**config.mk**
```make
export PLATFORM = asap7
export DESIGN_NAME = bnn_dense_argmax
export DESIGN_NICKNAME = d
export VERILOG_FILES = /design/src/rtl/bnn_pkg.sv /design/src/rtl/bnn_popcount.sv /design/src/rtl/bnn_dense_argmax.sv
export SDC_FILE = /design/constraint.sdc
export NUM_CORES = 1
export LEC_CHECK = 0
export ABC_AREA = 0
export BUFFER_PORTS_ARGS = -buffer_cell BUFx2_ASAP7_75t_R
export CORE_UTILIZATION = 25
export CORNER = BC
export CTS_CLUSTER_DIAMETER = 25
export DETAILED_ROUTE_END_ITERATION = 8
export GPL_ROUTABILITY_DRIVEN = 0
export PLACE_DENSITY = 0.57
export SETUP_SLACK_MARGIN = 20.0
export SLEW_MARGIN = 30
export SYNTH_ARGS = -nofsm -noshare
export SYNTH_HDL_FRONTEND = slang
export SYNTH_SLANG_ARGS = --single-unit
```
**constraint.sdc**
```tcl
# times in ps, capacitances in fF
create_clock -name clk -period 2870 [get_ports clk]
set_input_delay 574 -clock clk [delete_from_list [all_inputs] [get_ports clk]]
set_output_delay 574 -clock clk [all_outputs]
set_load 3 [all_outputs]
```
**src/rtl/bnn_pkg.sv**
```systemverilog
// Shared definitions for the binary neural network stages.
// Holds the default geometry of the dense/argmax classifier and the
// controller state type.
package bnn_pkg;

   localparam int unsigned BNN_IN_BITS     = 196;  // 14x14 pooled map
   localparam int unsigned BNN_NUM_CLASSES = 10;
   localparam int unsigned BNN_CNT_W       = $clog2(BNN_IN_BITS + 1);
   localparam int unsigned BNN_CLS_W       = $clog2(BNN_NUM_CLASSES);

   typedef enum logic [1:0] {
      S_IDLE,
      S_ISSUE,
      S_RUN,
      S_DONE
   } state_e;

endpackage

```
**src/rtl/bnn_popcount.sv**
```systemverilog
// XNOR + popcount of a binary feature vector against a binary weight row.
// Purely combinational, reusable by convolution stages.
// Ports:
//   vec_i   : binary feature vector
//   wgt_i   : binary weight row
//   score_o : number of agreeing bit positions (0..IN_BITS)
module bnn_popcount
   import bnn_pkg::*;
#(
   parameter int unsigned IN_BITS = BNN_IN_BITS,
   parameter int unsigned CNT_W   = $clog2(IN_BITS + 1)
) (
   input  logic [IN_BITS-1:0] vec_i,
   input  logic [IN_BITS-1:0] wgt_i,
   output logic [CNT_W-1:0]   score_o
);

   logic [IN_BITS-1:0] match;

   assign match = ~(vec_i ^ wgt_i);

   always_comb begin
      score_o = '0;
      for (int unsigned i = 0; i < IN_BITS; i++) begin
         score_o = score_o + CNT_W'(match[i]);
      end
   end

endmodule

```
**src/rtl/bnn_dense_argmax.sv**
```systemverilog
// Binary dense layer with argmax: scores one class per cycle by fetching
// its weight row from external memory and keeps the best (lowest index
// wins ties).
// Ports:
//   clk, rst              : clock, synchronous active-high reset
//   in_valid/in_ready/in_vec : feature vector input handshake
//   w_en/w_addr/w_data    : weight row read (data one cycle after w_en)
//   out_valid/out_ready   : result handshake
//   out_class/out_score   : winning class and its XNOR-popcount score
module bnn_dense_argmax
   import bnn_pkg::*;
#(
   parameter int unsigned IN_BITS     = BNN_IN_BITS,
   parameter int unsigned NUM_CLASSES = BNN_NUM_CLASSES,
   parameter int unsigned CNT_W       = $clog2(IN_BITS + 1),
   parameter int unsigned CLS_W       = $clog2(NUM_CLASSES)
) (
   input  logic               clk,
   input  logic               rst,
   input  logic               in_valid,
   output logic               in_ready,
   input  logic [IN_BITS-1:0] in_vec,
   output logic               w_en,
   output logic [CLS_W-1:0]   w_addr,
   input  logic [IN_BITS-1:0] w_data,
   output logic               out_valid,
   input  logic               out_ready,
   output logic [CLS_W-1:0]   out_class,
   output logic [CNT_W-1:0]   out_score
);

   localparam logic [CLS_W-1:0] LAST = CLS_W'(NUM_CLASSES - 1);

   state_e             state_q, state_d;
   logic [CLS_W-1:0]   k_q, k_d;
   logic [IN_BITS-1:0] vec_q, vec_d;
   logic [CLS_W-1:0]   best_cls_q, best_cls_d;
   logic [CNT_W-1:0]   best_sc_q, best_sc_d;
   logic               w_en_q, w_en_d;
   logic [CLS_W-1:0]   w_addr_q, w_addr_d;
   logic [CNT_W-1:0]   score;

   bnn_popcount #(
      .IN_BITS (IN_BITS),
      .CNT_W   (CNT_W)
   ) u_popcount (
      .vec_i   (vec_q),
      .wgt_i   (w_data),
      .score_o (score)
   );

   always_comb begin
      state_d    = state_q;
      k_d        = k_q;
      vec_d      = vec_q;
      best_cls_d = best_cls_q;
      best_sc_d  = best_sc_q;
      case (state_q)
         S_IDLE: begin
            if (in_valid) begin
               vec_d   = in_vec;
               state_d = S_ISSUE;
            end
         end
         S_ISSUE: begin
            k_d     = '0;
            state_d = S_RUN;
         end
         S_RUN: begin
            // Class 0 always seeds the best; strict > keeps lower index on ties.
            if ((k_q == '0) || (score > best_sc_q)) begin
               best_cls_d = k_q;
               best_sc_d  = score;
            end
            if (k_q == LAST) begin
               state_d = S_DONE;
            end else begin
               k_d = k_q + 1'b1;
            end
         end
         S_DONE: begin
            if (out_ready) begin
               state_d = S_IDLE;
            end
         end
         default: state_d = S_IDLE;
      endcase

      // Read strobe is registered, so it is derived from the next state:
      // ISSUE fetches row 0, RUN on row k pre-fetches row k+1.
      w_en_d   = (state_d == S_ISSUE) || ((state_d == S_RUN) && (k_d != LAST));
      w_addr_d = '0;
      if ((state_d == S_RUN) && w_en_d) begin
         w_addr_d = k_d + 1'b1;
      end
   end

   always_ff @(posedge clk) begin
      if (rst) begin
         state_q    <= S_IDLE;
         k_q        <= '0;
         vec_q      <= '0;
         best_cls_q <= '0;
         best_sc_q  <= '0;
         w_en_q     <= 1'b0;
         w_addr_q   <= '0;
      end else begin
         state_q    <= state_d;
         k_q        <= k_d;
         vec_q      <= vec_d;
         best_cls_q <= best_cls_d;
         best_sc_q  <= best_sc_d;
         w_en_q     <= w_en_d;
         w_addr_q   <= w_addr_d;
      end
   end

   assign in_ready  = (state_q == S_IDLE);
   assign out_valid = (state_q == S_DONE);
   assign out_class = out_valid ? best_cls_q : '0;
   assign out_score = out_valid ? best_sc_q : '0;
   assign w_en      = w_en_q;
   assign w_addr    = w_addr_q;

endmodule

```
==> impl_table.tex, run 1 <==
\begin{tabular}{lr}
\hline
Metric & Value \\
\hline
\multicolumn{2}{l}{\textbf{Run status}} \\
Status & complete, no violations \\
\multicolumn{2}{l}{\textbf{Logic synthesis}} \\
Synthesized Nets & 2168 \\
Post-synthesis cell type with the largest combined area & DFFHQNx1 \\
Top flip-flop cell by instance count after synthesis & DFFHQNx1 \\
Synth unique cells & 36 \\
Dominant cells by area after synthesis & DFFHQNx1 (29\%), FAx1 (17\%), XOR2x2 (12\%), OA211x2 (11\%), NAND2x1 (8.3\%) \\
Post-synthesis register bit count & 219 \\
Synth Cell Area & 218.6 um2 \\
Cells after Synth & 1594 \\
Average footprint of a synthesized cell & 0.1371 um2 \\
Top-count cell post-synth & INVx1 \\
Top cells by count, synth & INVx1 (299), DFFHQNx1 (219), NAND2x1 (207), OA211x2 (205), FAx1 (178) \\
Part of the Yosys area used for sequential elements & 29.22\% \\
Area share of the largest cell type after synthesis & 29.22\% \\
Yosys warnings & 1 \\
Async S/R FF share, synth & 0\% \\
\multicolumn{2}{l}{\textbf{STA}} \\
Worst-margin pin slew & 231.9 ps \\
Total Negative Setup Slacks & 0 ps \\
Fmax achieved & 686.5 MHz \\
Period Utilization, post-route & 50.76\% \\
Number of hold violations in the final report & 0 \\
Max-slew headroom & 27.53\% \\
Max Transition Viols Final & 0 \\
Min cycle time layout & 1457 ps \\
Largest clock skew in the final design & 6.613 ps \\
RSZ-0062 raised after global routing & no \\
Setup Viol. Count Final & 0 \\
\multicolumn{2}{l}{\textbf{Hold path}} \\
Class of the most critical hold timing path & flop to flop \\
Worst hold path depth & 3 \\
\multicolumn{2}{l}{\textbf{Die}} \\
Top Ports & 415 \\
Placement row count & 109 \\
Die span in x & 31.57 um \\
Die area & 996.5 um2 \\
Core footprint & 869.3 um2 \\
Initial Utilization & 25.14\% \\
Die height & 31.57 um \\
\multicolumn{2}{l}{\textbf{Worst setup path}} \\
Required time worst endpoint & 2919 ps \\
Maximum fanout along the worst path & 14 \\
Number of cells traversed by the worst register-to-register path & 30 \\
Slowest cell on the critical path & FAx1 \\
Data arrival at the endpoint of the critical path & 1506 ps \\
Category of the worst setup path launch point & primary input \\
Largest stage delay on the critical path & 68 ps \\
Endpoint kind of the worst setup timing path & flop \\
Cell type with the highest occurrence count on the critical path & FAx1 \\
Class of the most critical setup path & primary input to flop \\
\multicolumn{2}{l}{\textbf{Placement}} \\
Port buffer count & 414 \\
Post-detailed-placement half-perimeter wirelength & 4995 um \\
\multicolumn{2}{l}{\textbf{Route}} \\
Remaining number of nets flagged by the antenna check after routing & 0 \\
M3 WL & 2681 um \\
Average wire length per cell after detail routing & 2.645 um \\
Vias after detailed routing & 14391 \\
Residual DRC count & 0 \\
Number of vias per cell after detailed routing & 6.442 \\
Sum of M4 wire segment lengths after detailed routing & 707 um \\
Wire length reported by the detailed router & 5909 um \\
M2 Wirelength & 2186 um \\
Number of iterations in the first detailed-routing pass & 4 \\
DRC marker count from the first detailed-route iteration & 332 \\
\multicolumn{2}{l}{\textbf{Clocking}} \\
Number of buffers inserted during clock tree synthesis & 15 \\
Reg clk slew, reported paths & 13 ps \\
H-Tree Depth & 1 \\
Clock latency of the later-clocked register in the worst-skew pair & 68 ps \\
Post-CTS setup buffer count & 0 \\
Number of clock sinks seen by CTS & 219 \\
CTS Root Buffer Type & BUFx8 \\
Number of instances resized during post-cts repair & 0 \\
Clock tree from TritonCTS & done \\
Post-CTS Hold Fix Bufs & 0 \\
Maximum clock path buffer count & 3 \\
\multicolumn{2}{l}{\textbf{Global routing}} \\
Largest net degree at the start of global routing & 104 \\
Total track usage & 7.122\% \\
Residual overflow from global routing & 0 \\
First-pass GRT wire length & 8718 um \\
Vias in the first global route & 14752 \\
\multicolumn{2}{l}{\textbf{Finish}} \\
Area growth from synthesis to layout & 17.90\% \\
Filler Cells Inserted & 3896 \\
Ratio of cells with drive above 1 in the final layout & 48.65\% \\
Sequential Area & 63.86 um2 \\
Antenna cell count & 0 \\
Post-layout nets & 2527 \\
Area of the multi-input gates & 135.5 um2 \\
\multicolumn{2}{l}{\textbf{Job}} \\
Max-capacitance violation count & 0 \\
\hline
\end{tabular}
[cell usage in the layout (no fill, tap or decap), types with 2 or more instances in the layout]
| cell type | instances |
|---|---|
| BUFx2 | 415 |
| INVx1 | 298 |
| DFFHQNx1 | 219 |
| NAND2x1 | 206 |
| OA211x2 | 205 |
| FAx1 | 178 |
| XOR2x2 | 165 |
| XNOR2x2 | 66 |
| AND2x2 | 28 |
| NOR2x1 | 18 |
| OR2x2 | 17 |
| AO21x1 | 17 |
| AOI211x1 | 15 |
| BUFx16f | 15 |
| OR3x1 | 10 |
| AND3x1 | 10 |
| OAI21x1 | 7 |
| MAJx2 | 7 |
| AND4x1 | 6 |
| AO211x2 | 5 |
| OA21x2 | 5 |
| INVx3 | 4 |
| AOI21x1 | 4 |
| BUFx6f | 4 |
| XNOR2x1 | 3 |
| OR5x1 | 3 |
| AOI22x1 | 3 |
| AO221x1 | 3 |
| AO31x2 | 3 |
| AO32x1 | 3 |
| BUFx8 | 3 |
| INVx6 | 3 |
| OAI22x1 | 2 |
| OA221x2 | 2 |
[critical path, delay by kind of cell]
family | cells | cell delay (ps)
adders and majority gates | 14 | 586
buffers and inverters | 8 | 108
xor gates and xnor gates | 3 | 86
AOI/OAI and AO/OA | 6 | 145
[per-layer routing]
layer,global-route usage [%],share of wire (%),vias to the layer above
M7,0,0,-
M6,0,0,0
M5,2.401,5.6,2
M4,3.671,12,238
M3,13.49,45,872
M2,15.47,37,7924
M1,-,-,5355
[cells by family after synthesis]
logic type               count (synthesis)  synth area share (%)
AND/OR/NAND/NOR                        300                 12.12
adder cells (fa/ha/maj)                185                 17.04
buffers and inverters                  379                 8.819
XOR/XNOR                               234                 17.19
flip-flops                             219                 29.22
AO/OA/AOI/OAI                          277                 15.61
[state kept, by name, indices dropped and copies added (netlist names)]
name,flops
best_cls_q,4
best_sc_q,8
w_addr,4
w_en,1
vec_q,196
state_q,2
k_q,4
[through the flow]
step	hold slack (ps)	instances	worst slack [ps]	util (%)	cell area (um2)
2_1_floorplan	45.65	1594	1451	-	218.6
3_3_place_gp	47.82	2206	1351	28.90	251.3
3_5_place_dp	48.95	2207	1337	28.94	251.6
4_1_cts	49.31	2232	1409	29.57	257.1
5_1_grt	51.38	2234	1373	29.64	257.7
6_report	48.64	2234	1413	29.64	257.7
[final timing paths]
kind                               startpoint             to  slack (ps)
worst max-delay path              w_data[154]  best_cls_q[1]        1413
worst min-delay path            best_cls_q[2]  best_cls_q[2]          49
worst max register to register     vec_q[152]  best_cls_q[1]        1888
worst min register to register  best_cls_q[2]  best_cls_q[2]          49
[final cells by class]
class | count | area share, %
Multi-Input combinational cell | 996 | 52.58
Sequential cell | 219 | 24.78
Timing Repair Buffer | 422 | 12.35
Inverter | 299 | 5.086
Tap cell | 273 | 3.089
Clock buffer | 18 | 1.861
Clock inverter | 7 | 0.2603
Power of run 1 is not shown: default switching activity piles up to over one toggle a cycle in this logic, so the estimate is an artifact.
==> inputs of run 2 (changes only) <==
--- a/config.mk
+++ b/config.mk
@@ -5,14 +5,14 @@
 export SDC_FILE = /design/constraint.sdc
 export NUM_CORES = 1
 export LEC_CHECK = 0
-export ABC_AREA = 0
+export ABC_AREA = 1
 export BUFFER_PORTS_ARGS = -buffer_cell BUFx2_ASAP7_75t_R
 export CORE_UTILIZATION = 25
 export CORNER = BC
 export CTS_CLUSTER_DIAMETER = 25
 export DETAILED_ROUTE_END_ITERATION = 8
 export GPL_ROUTABILITY_DRIVEN = 0
-export PLACE_DENSITY = 0.57
+export PLACE_DENSITY = 0.58
 export SETUP_SLACK_MARGIN = 20.0
 export SLEW_MARGIN = 30
 export SYNTH_ARGS = -nofsm -noshare
==> constraint.sdc (replaced) <==
# times in ps, capacitances in fF
create_clock -name clk -period 1230 [get_ports clk]
set_input_delay 246 -clock clk [delete_from_list [all_inputs] [get_ports clk]]
set_output_delay 246 -clock clk [all_outputs]
set_load 3 [all_outputs]
==> run 2 against run 1 <==
Net effect: non-clock buffer count increased by 2; cell count increased by 2.1%; synthesized cell count up 2.2%; wire length decreased by 0.19%; setup slack got worse by 1300 ps; final area grew 2.1%; sequential cell count stayed put; first-iteration DRC count shrank 5.7%.
==> impl_table.tex, run 2 <==
\begin{tabular}{lr}
\hline
Metric & Value \\
\hline
\multicolumn{2}{l}{\textbf{Run status}} \\
Status & complete, no violations \\
\multicolumn{2}{l}{\textbf{Finish}} \\
Post-layout nets & 2571 \\
Sequential Area & 63.86 um2 \\
Filler Cells Inserted & 3996 \\
Most flop-heavy register & vec\_q \\
Area of the multi-input gates & 138.1 um2 \\
Number of flip-flops in the largest register & 196 \\
Ratio of cells with drive above 1 in the final layout & 45.99\% \\
Area growth from synthesis to layout & 18.35\% \\
Leading registers by flop count & vec\_q (196), best\_sc\_q (8) \\
Leading cell types in the layout, fill and taps excluded & BUFx2 (414), INVx1 (331), AOI21x1 (229) \\
Most common cell after layout, fill and taps aside & BUFx2 \\
Antenna cell count & 0 \\
\multicolumn{2}{l}{\textbf{Route}} \\
Number of iterations in the first detailed-routing pass & 4 \\
M3 WL & 2652 um \\
M2 Wirelength & 2207 um \\
DRC marker count from the first detailed-route iteration & 313 \\
Sum of M4 wire segment lengths after detailed routing & 685 um \\
Vias after detailed routing & 14352 \\
Average wire length per cell after detail routing & 2.586 um \\
Remaining number of nets flagged by the antenna check after routing & 0 \\
Wire length reported by the detailed router & 5898 um \\
Number of vias per cell after detailed routing & 6.292 \\
Residual DRC count & 0 \\
\multicolumn{2}{l}{\textbf{Global routing}} \\
First-pass GRT wire length & 8675 um \\
Largest net degree at the start of global routing & 97 \\
Total track usage & 7.050\% \\
Vias in the first global route & 14769 \\
Residual overflow from global routing & 0 \\
\multicolumn{2}{l}{\textbf{Worst setup path}} \\
Maximum fanout along the worst path & 12 \\
Number of buffer and inverter stages on the critical path & 10 \\
Required time worst endpoint & 1279 ps \\
Launch point of the critical path & w\_data[1] \\
Cell type with the highest occurrence count on the critical path & FAx1 \\
Class of the most critical setup path & primary input to flop \\
Category of the worst setup path launch point & primary input \\
FF-to-FF Start & vec\_q[0] \\
Kind of cell adding the most delay to the critical path & adder cells \\
Slack of the worst reg-to-reg path & 268 ps \\
Data arrival at the endpoint of the critical path & 1155 ps \\
Capture point of the worst reg-to-reg path & best\_sc\_q[1] \\
Endpoint kind of the worst setup timing path & flop \\
Slowest cell on the critical path & FAx1 \\
Number of cells traversed by the worst register-to-register path & 36 \\
Largest stage delay on the critical path & 77 ps \\
\multicolumn{2}{l}{\textbf{Clocking}} \\
Number of clock sinks seen by CTS & 219 \\
Post-CTS Hold Fix Bufs & 0 \\
Clock tree from TritonCTS & done \\
Maximum clock path buffer count & 3 \\
H-Tree Depth & 1 \\
Post-CTS setup buffer count & 0 \\
Clock latency of the later-clocked register in the worst-skew pair & 69 ps \\
Number of buffers inserted during clock tree synthesis & 15 \\
CTS Root Buffer Type & BUFx8 \\
Number of instances resized during post-cts repair & 0 \\
Reg clk slew, reported paths & 14 ps \\
\multicolumn{2}{l}{\textbf{Logic synthesis}} \\
Top-count cell post-synth & INVx1 \\
Top cells by count, synth & INVx1 (332), AOI21x1 (229), DFFHQNx1 (219), OA21x2 (201), XOR2x2 (180) \\
Cells after Synth & 1629 \\
Dominant cells by area after synthesis & DFFHQNx1 (29\%), FAx1 (16\%), XOR2x2 (13\%), AOI21x1 (12\%), OA21x2 (9.2\%) \\
Yosys warnings & 1 \\
Top flip-flop cell by instance count after synthesis & DFFHQNx1 \\
Area share of the largest cell type after synthesis & 28.72\% \\
Post-synthesis register bit count & 219 \\
Post-synthesis share of cell area spent on xor and xnor gates & 16.81\% \\
Synth Cell Area & 222.4 um2 \\
Synthesized Nets & 2203 \\
Dominant combinational cell family by area after synthesis & compound AO/OA/AOI/OAI gates \\
Compound-gate portion of the synthesized area & 23.56\% \\
Part of the Yosys area used for sequential elements & 28.72\% \\
Adder and majority cell fraction of the synthesized area & 16.52\% \\
Post-synthesis cell type with the largest combined area & DFFHQNx1 \\
Async S/R FF share, synth & 0\% \\
Share of synthesized cell area in and, or, nand and nor gates & 5.219\% \\
Synth unique cells & 33 \\
Average footprint of a synthesized cell & 0.1365 um2 \\
\multicolumn{2}{l}{\textbf{STA}} \\
Worst-margin pin slew & 268.5 ps \\
Largest clock skew in the final design & 8.804 ps \\
Setup Viol. Count Final & 0 \\
Period Utilization, post-route & 89.95\% \\
Min cycle time layout & 1106 ps \\
Fmax achieved & 903.9 MHz \\
Total Negative Setup Slacks & 0 ps \\
Max Transition Viols Final & 0 \\
Number of hold violations in the final report & 0 \\
Max-slew headroom & 16.11\% \\
RSZ-0062 raised after global routing & no \\
\multicolumn{2}{l}{\textbf{Placement}} \\
Port buffer count & 414 \\
Post-detailed-placement half-perimeter wirelength & 5089 um \\
\multicolumn{2}{l}{\textbf{Die}} \\
Core footprint & 883.7 um2 \\
Top Ports & 415 \\
Die area & 1013 um2 \\
Die span in x & 31.82 um \\
Placement row count & 110 \\
Initial Utilization & 25.16\% \\
Die height & 31.82 um \\
\multicolumn{2}{l}{\textbf{Hold path}} \\
Source of the worst hold timing path & best\_cls\_q[1] \\
Worst hold path depth & 3 \\
Hold EP & best\_cls\_q[1] \\
Class of the most critical hold timing path & flop to flop \\
\multicolumn{2}{l}{\textbf{Job}} \\
Max-capacitance violation count & 0 \\
\hline
\end{tabular}
[run 2: changes by cell type in the layout (fill, tap and decap cells not counted), sizes merged, moves of 14 or more]
| cell | before | now |
|---|---|---|
| AOI21 | 4 | 229 |
| OA211 | 205 | 0 |
| NAND2 | 207 | 10 |
| OA21 | 5 | 201 |
| INV | 306 | 338 |
| OAI21 | 7 | 30 |
| NAND3 | 0 | 18 |
| XNOR2 | 69 | 53 |
| XOR2 | 165 | 180 |
| AOI211 | 15 | 1 |
| NOR2 | 18 | 32 |
| OR2 | 17 | 3 |
[run 2: metal layers]
| metal | part of all wire (%) | track usage, % | up-vias |
|---|---|---|---|
| M1 | - | - | 5404 |
| M2 | 37 | 15.64 | 7914 |
| M3 | 45 | 13.52 | 820 |
| M4 | 12 | 3.338 | 214 |
| M5 | 6.0 | 2.170 | 0 |
| M6 | 0 | 0 | 0 |
| M7 | 0 | 0 | - |
[run 2: metrics by stage]
step	hold slack (ps)	util [%]	cells	setup WS, ps	cell area (um2)
finish	44.72	29.78	2281	123.7	263.2
CTS	44.79	29.64	2277	120.4	261.9
global route	46.52	29.78	2281	80.47	263.2
floorplan	41.89	-	1629	147.7	222.4
global placement	43.42	28.94	2252	62.09	255.7
detailed placement	44.43	28.94	2252	58.93	255.7
[run 2: how the worst max path moves through the flow]
stage	endpoint	slack (ps)	depth (start not counted)
after floorplan	best_sc_q[2]	148	36
after global placement	best_sc_q[0]	62	35
after detailed placement	best_sc_q[3]	59	37
after CTS	best_sc_q[7]	120	37
after global routing	best_sc_q[3]	80	35
final	best_sc_q[1]	124	37
[run 2: cell families after synthesis]
kind of cell / after synthesis
fa+ha+maj: 181
compound gates: 476
buf+inv: 407
simple gates: 113
xor+xnor: 233
flops: 219
[run 2: layout make-up]
cell class,count,area share (%)
Tap cell,276,3.058
Clock inverter,5,0.2992
Timing Repair Buffer,424,12.27
Clock buffer,20,2.044
Multi-Input combinational cell,1003,52.48
Inverter,334,5.584
Sequential cell,219,24.27
[run 2: worst min-delay path: cells and delay by family (launching register included)]
kind	cells	cell delay [ps]
flip-flops	1	35
AO/OA/AOI/OAI	2	13
buffers and inverters	1	8
Power of run 2 is left out for the same reason.
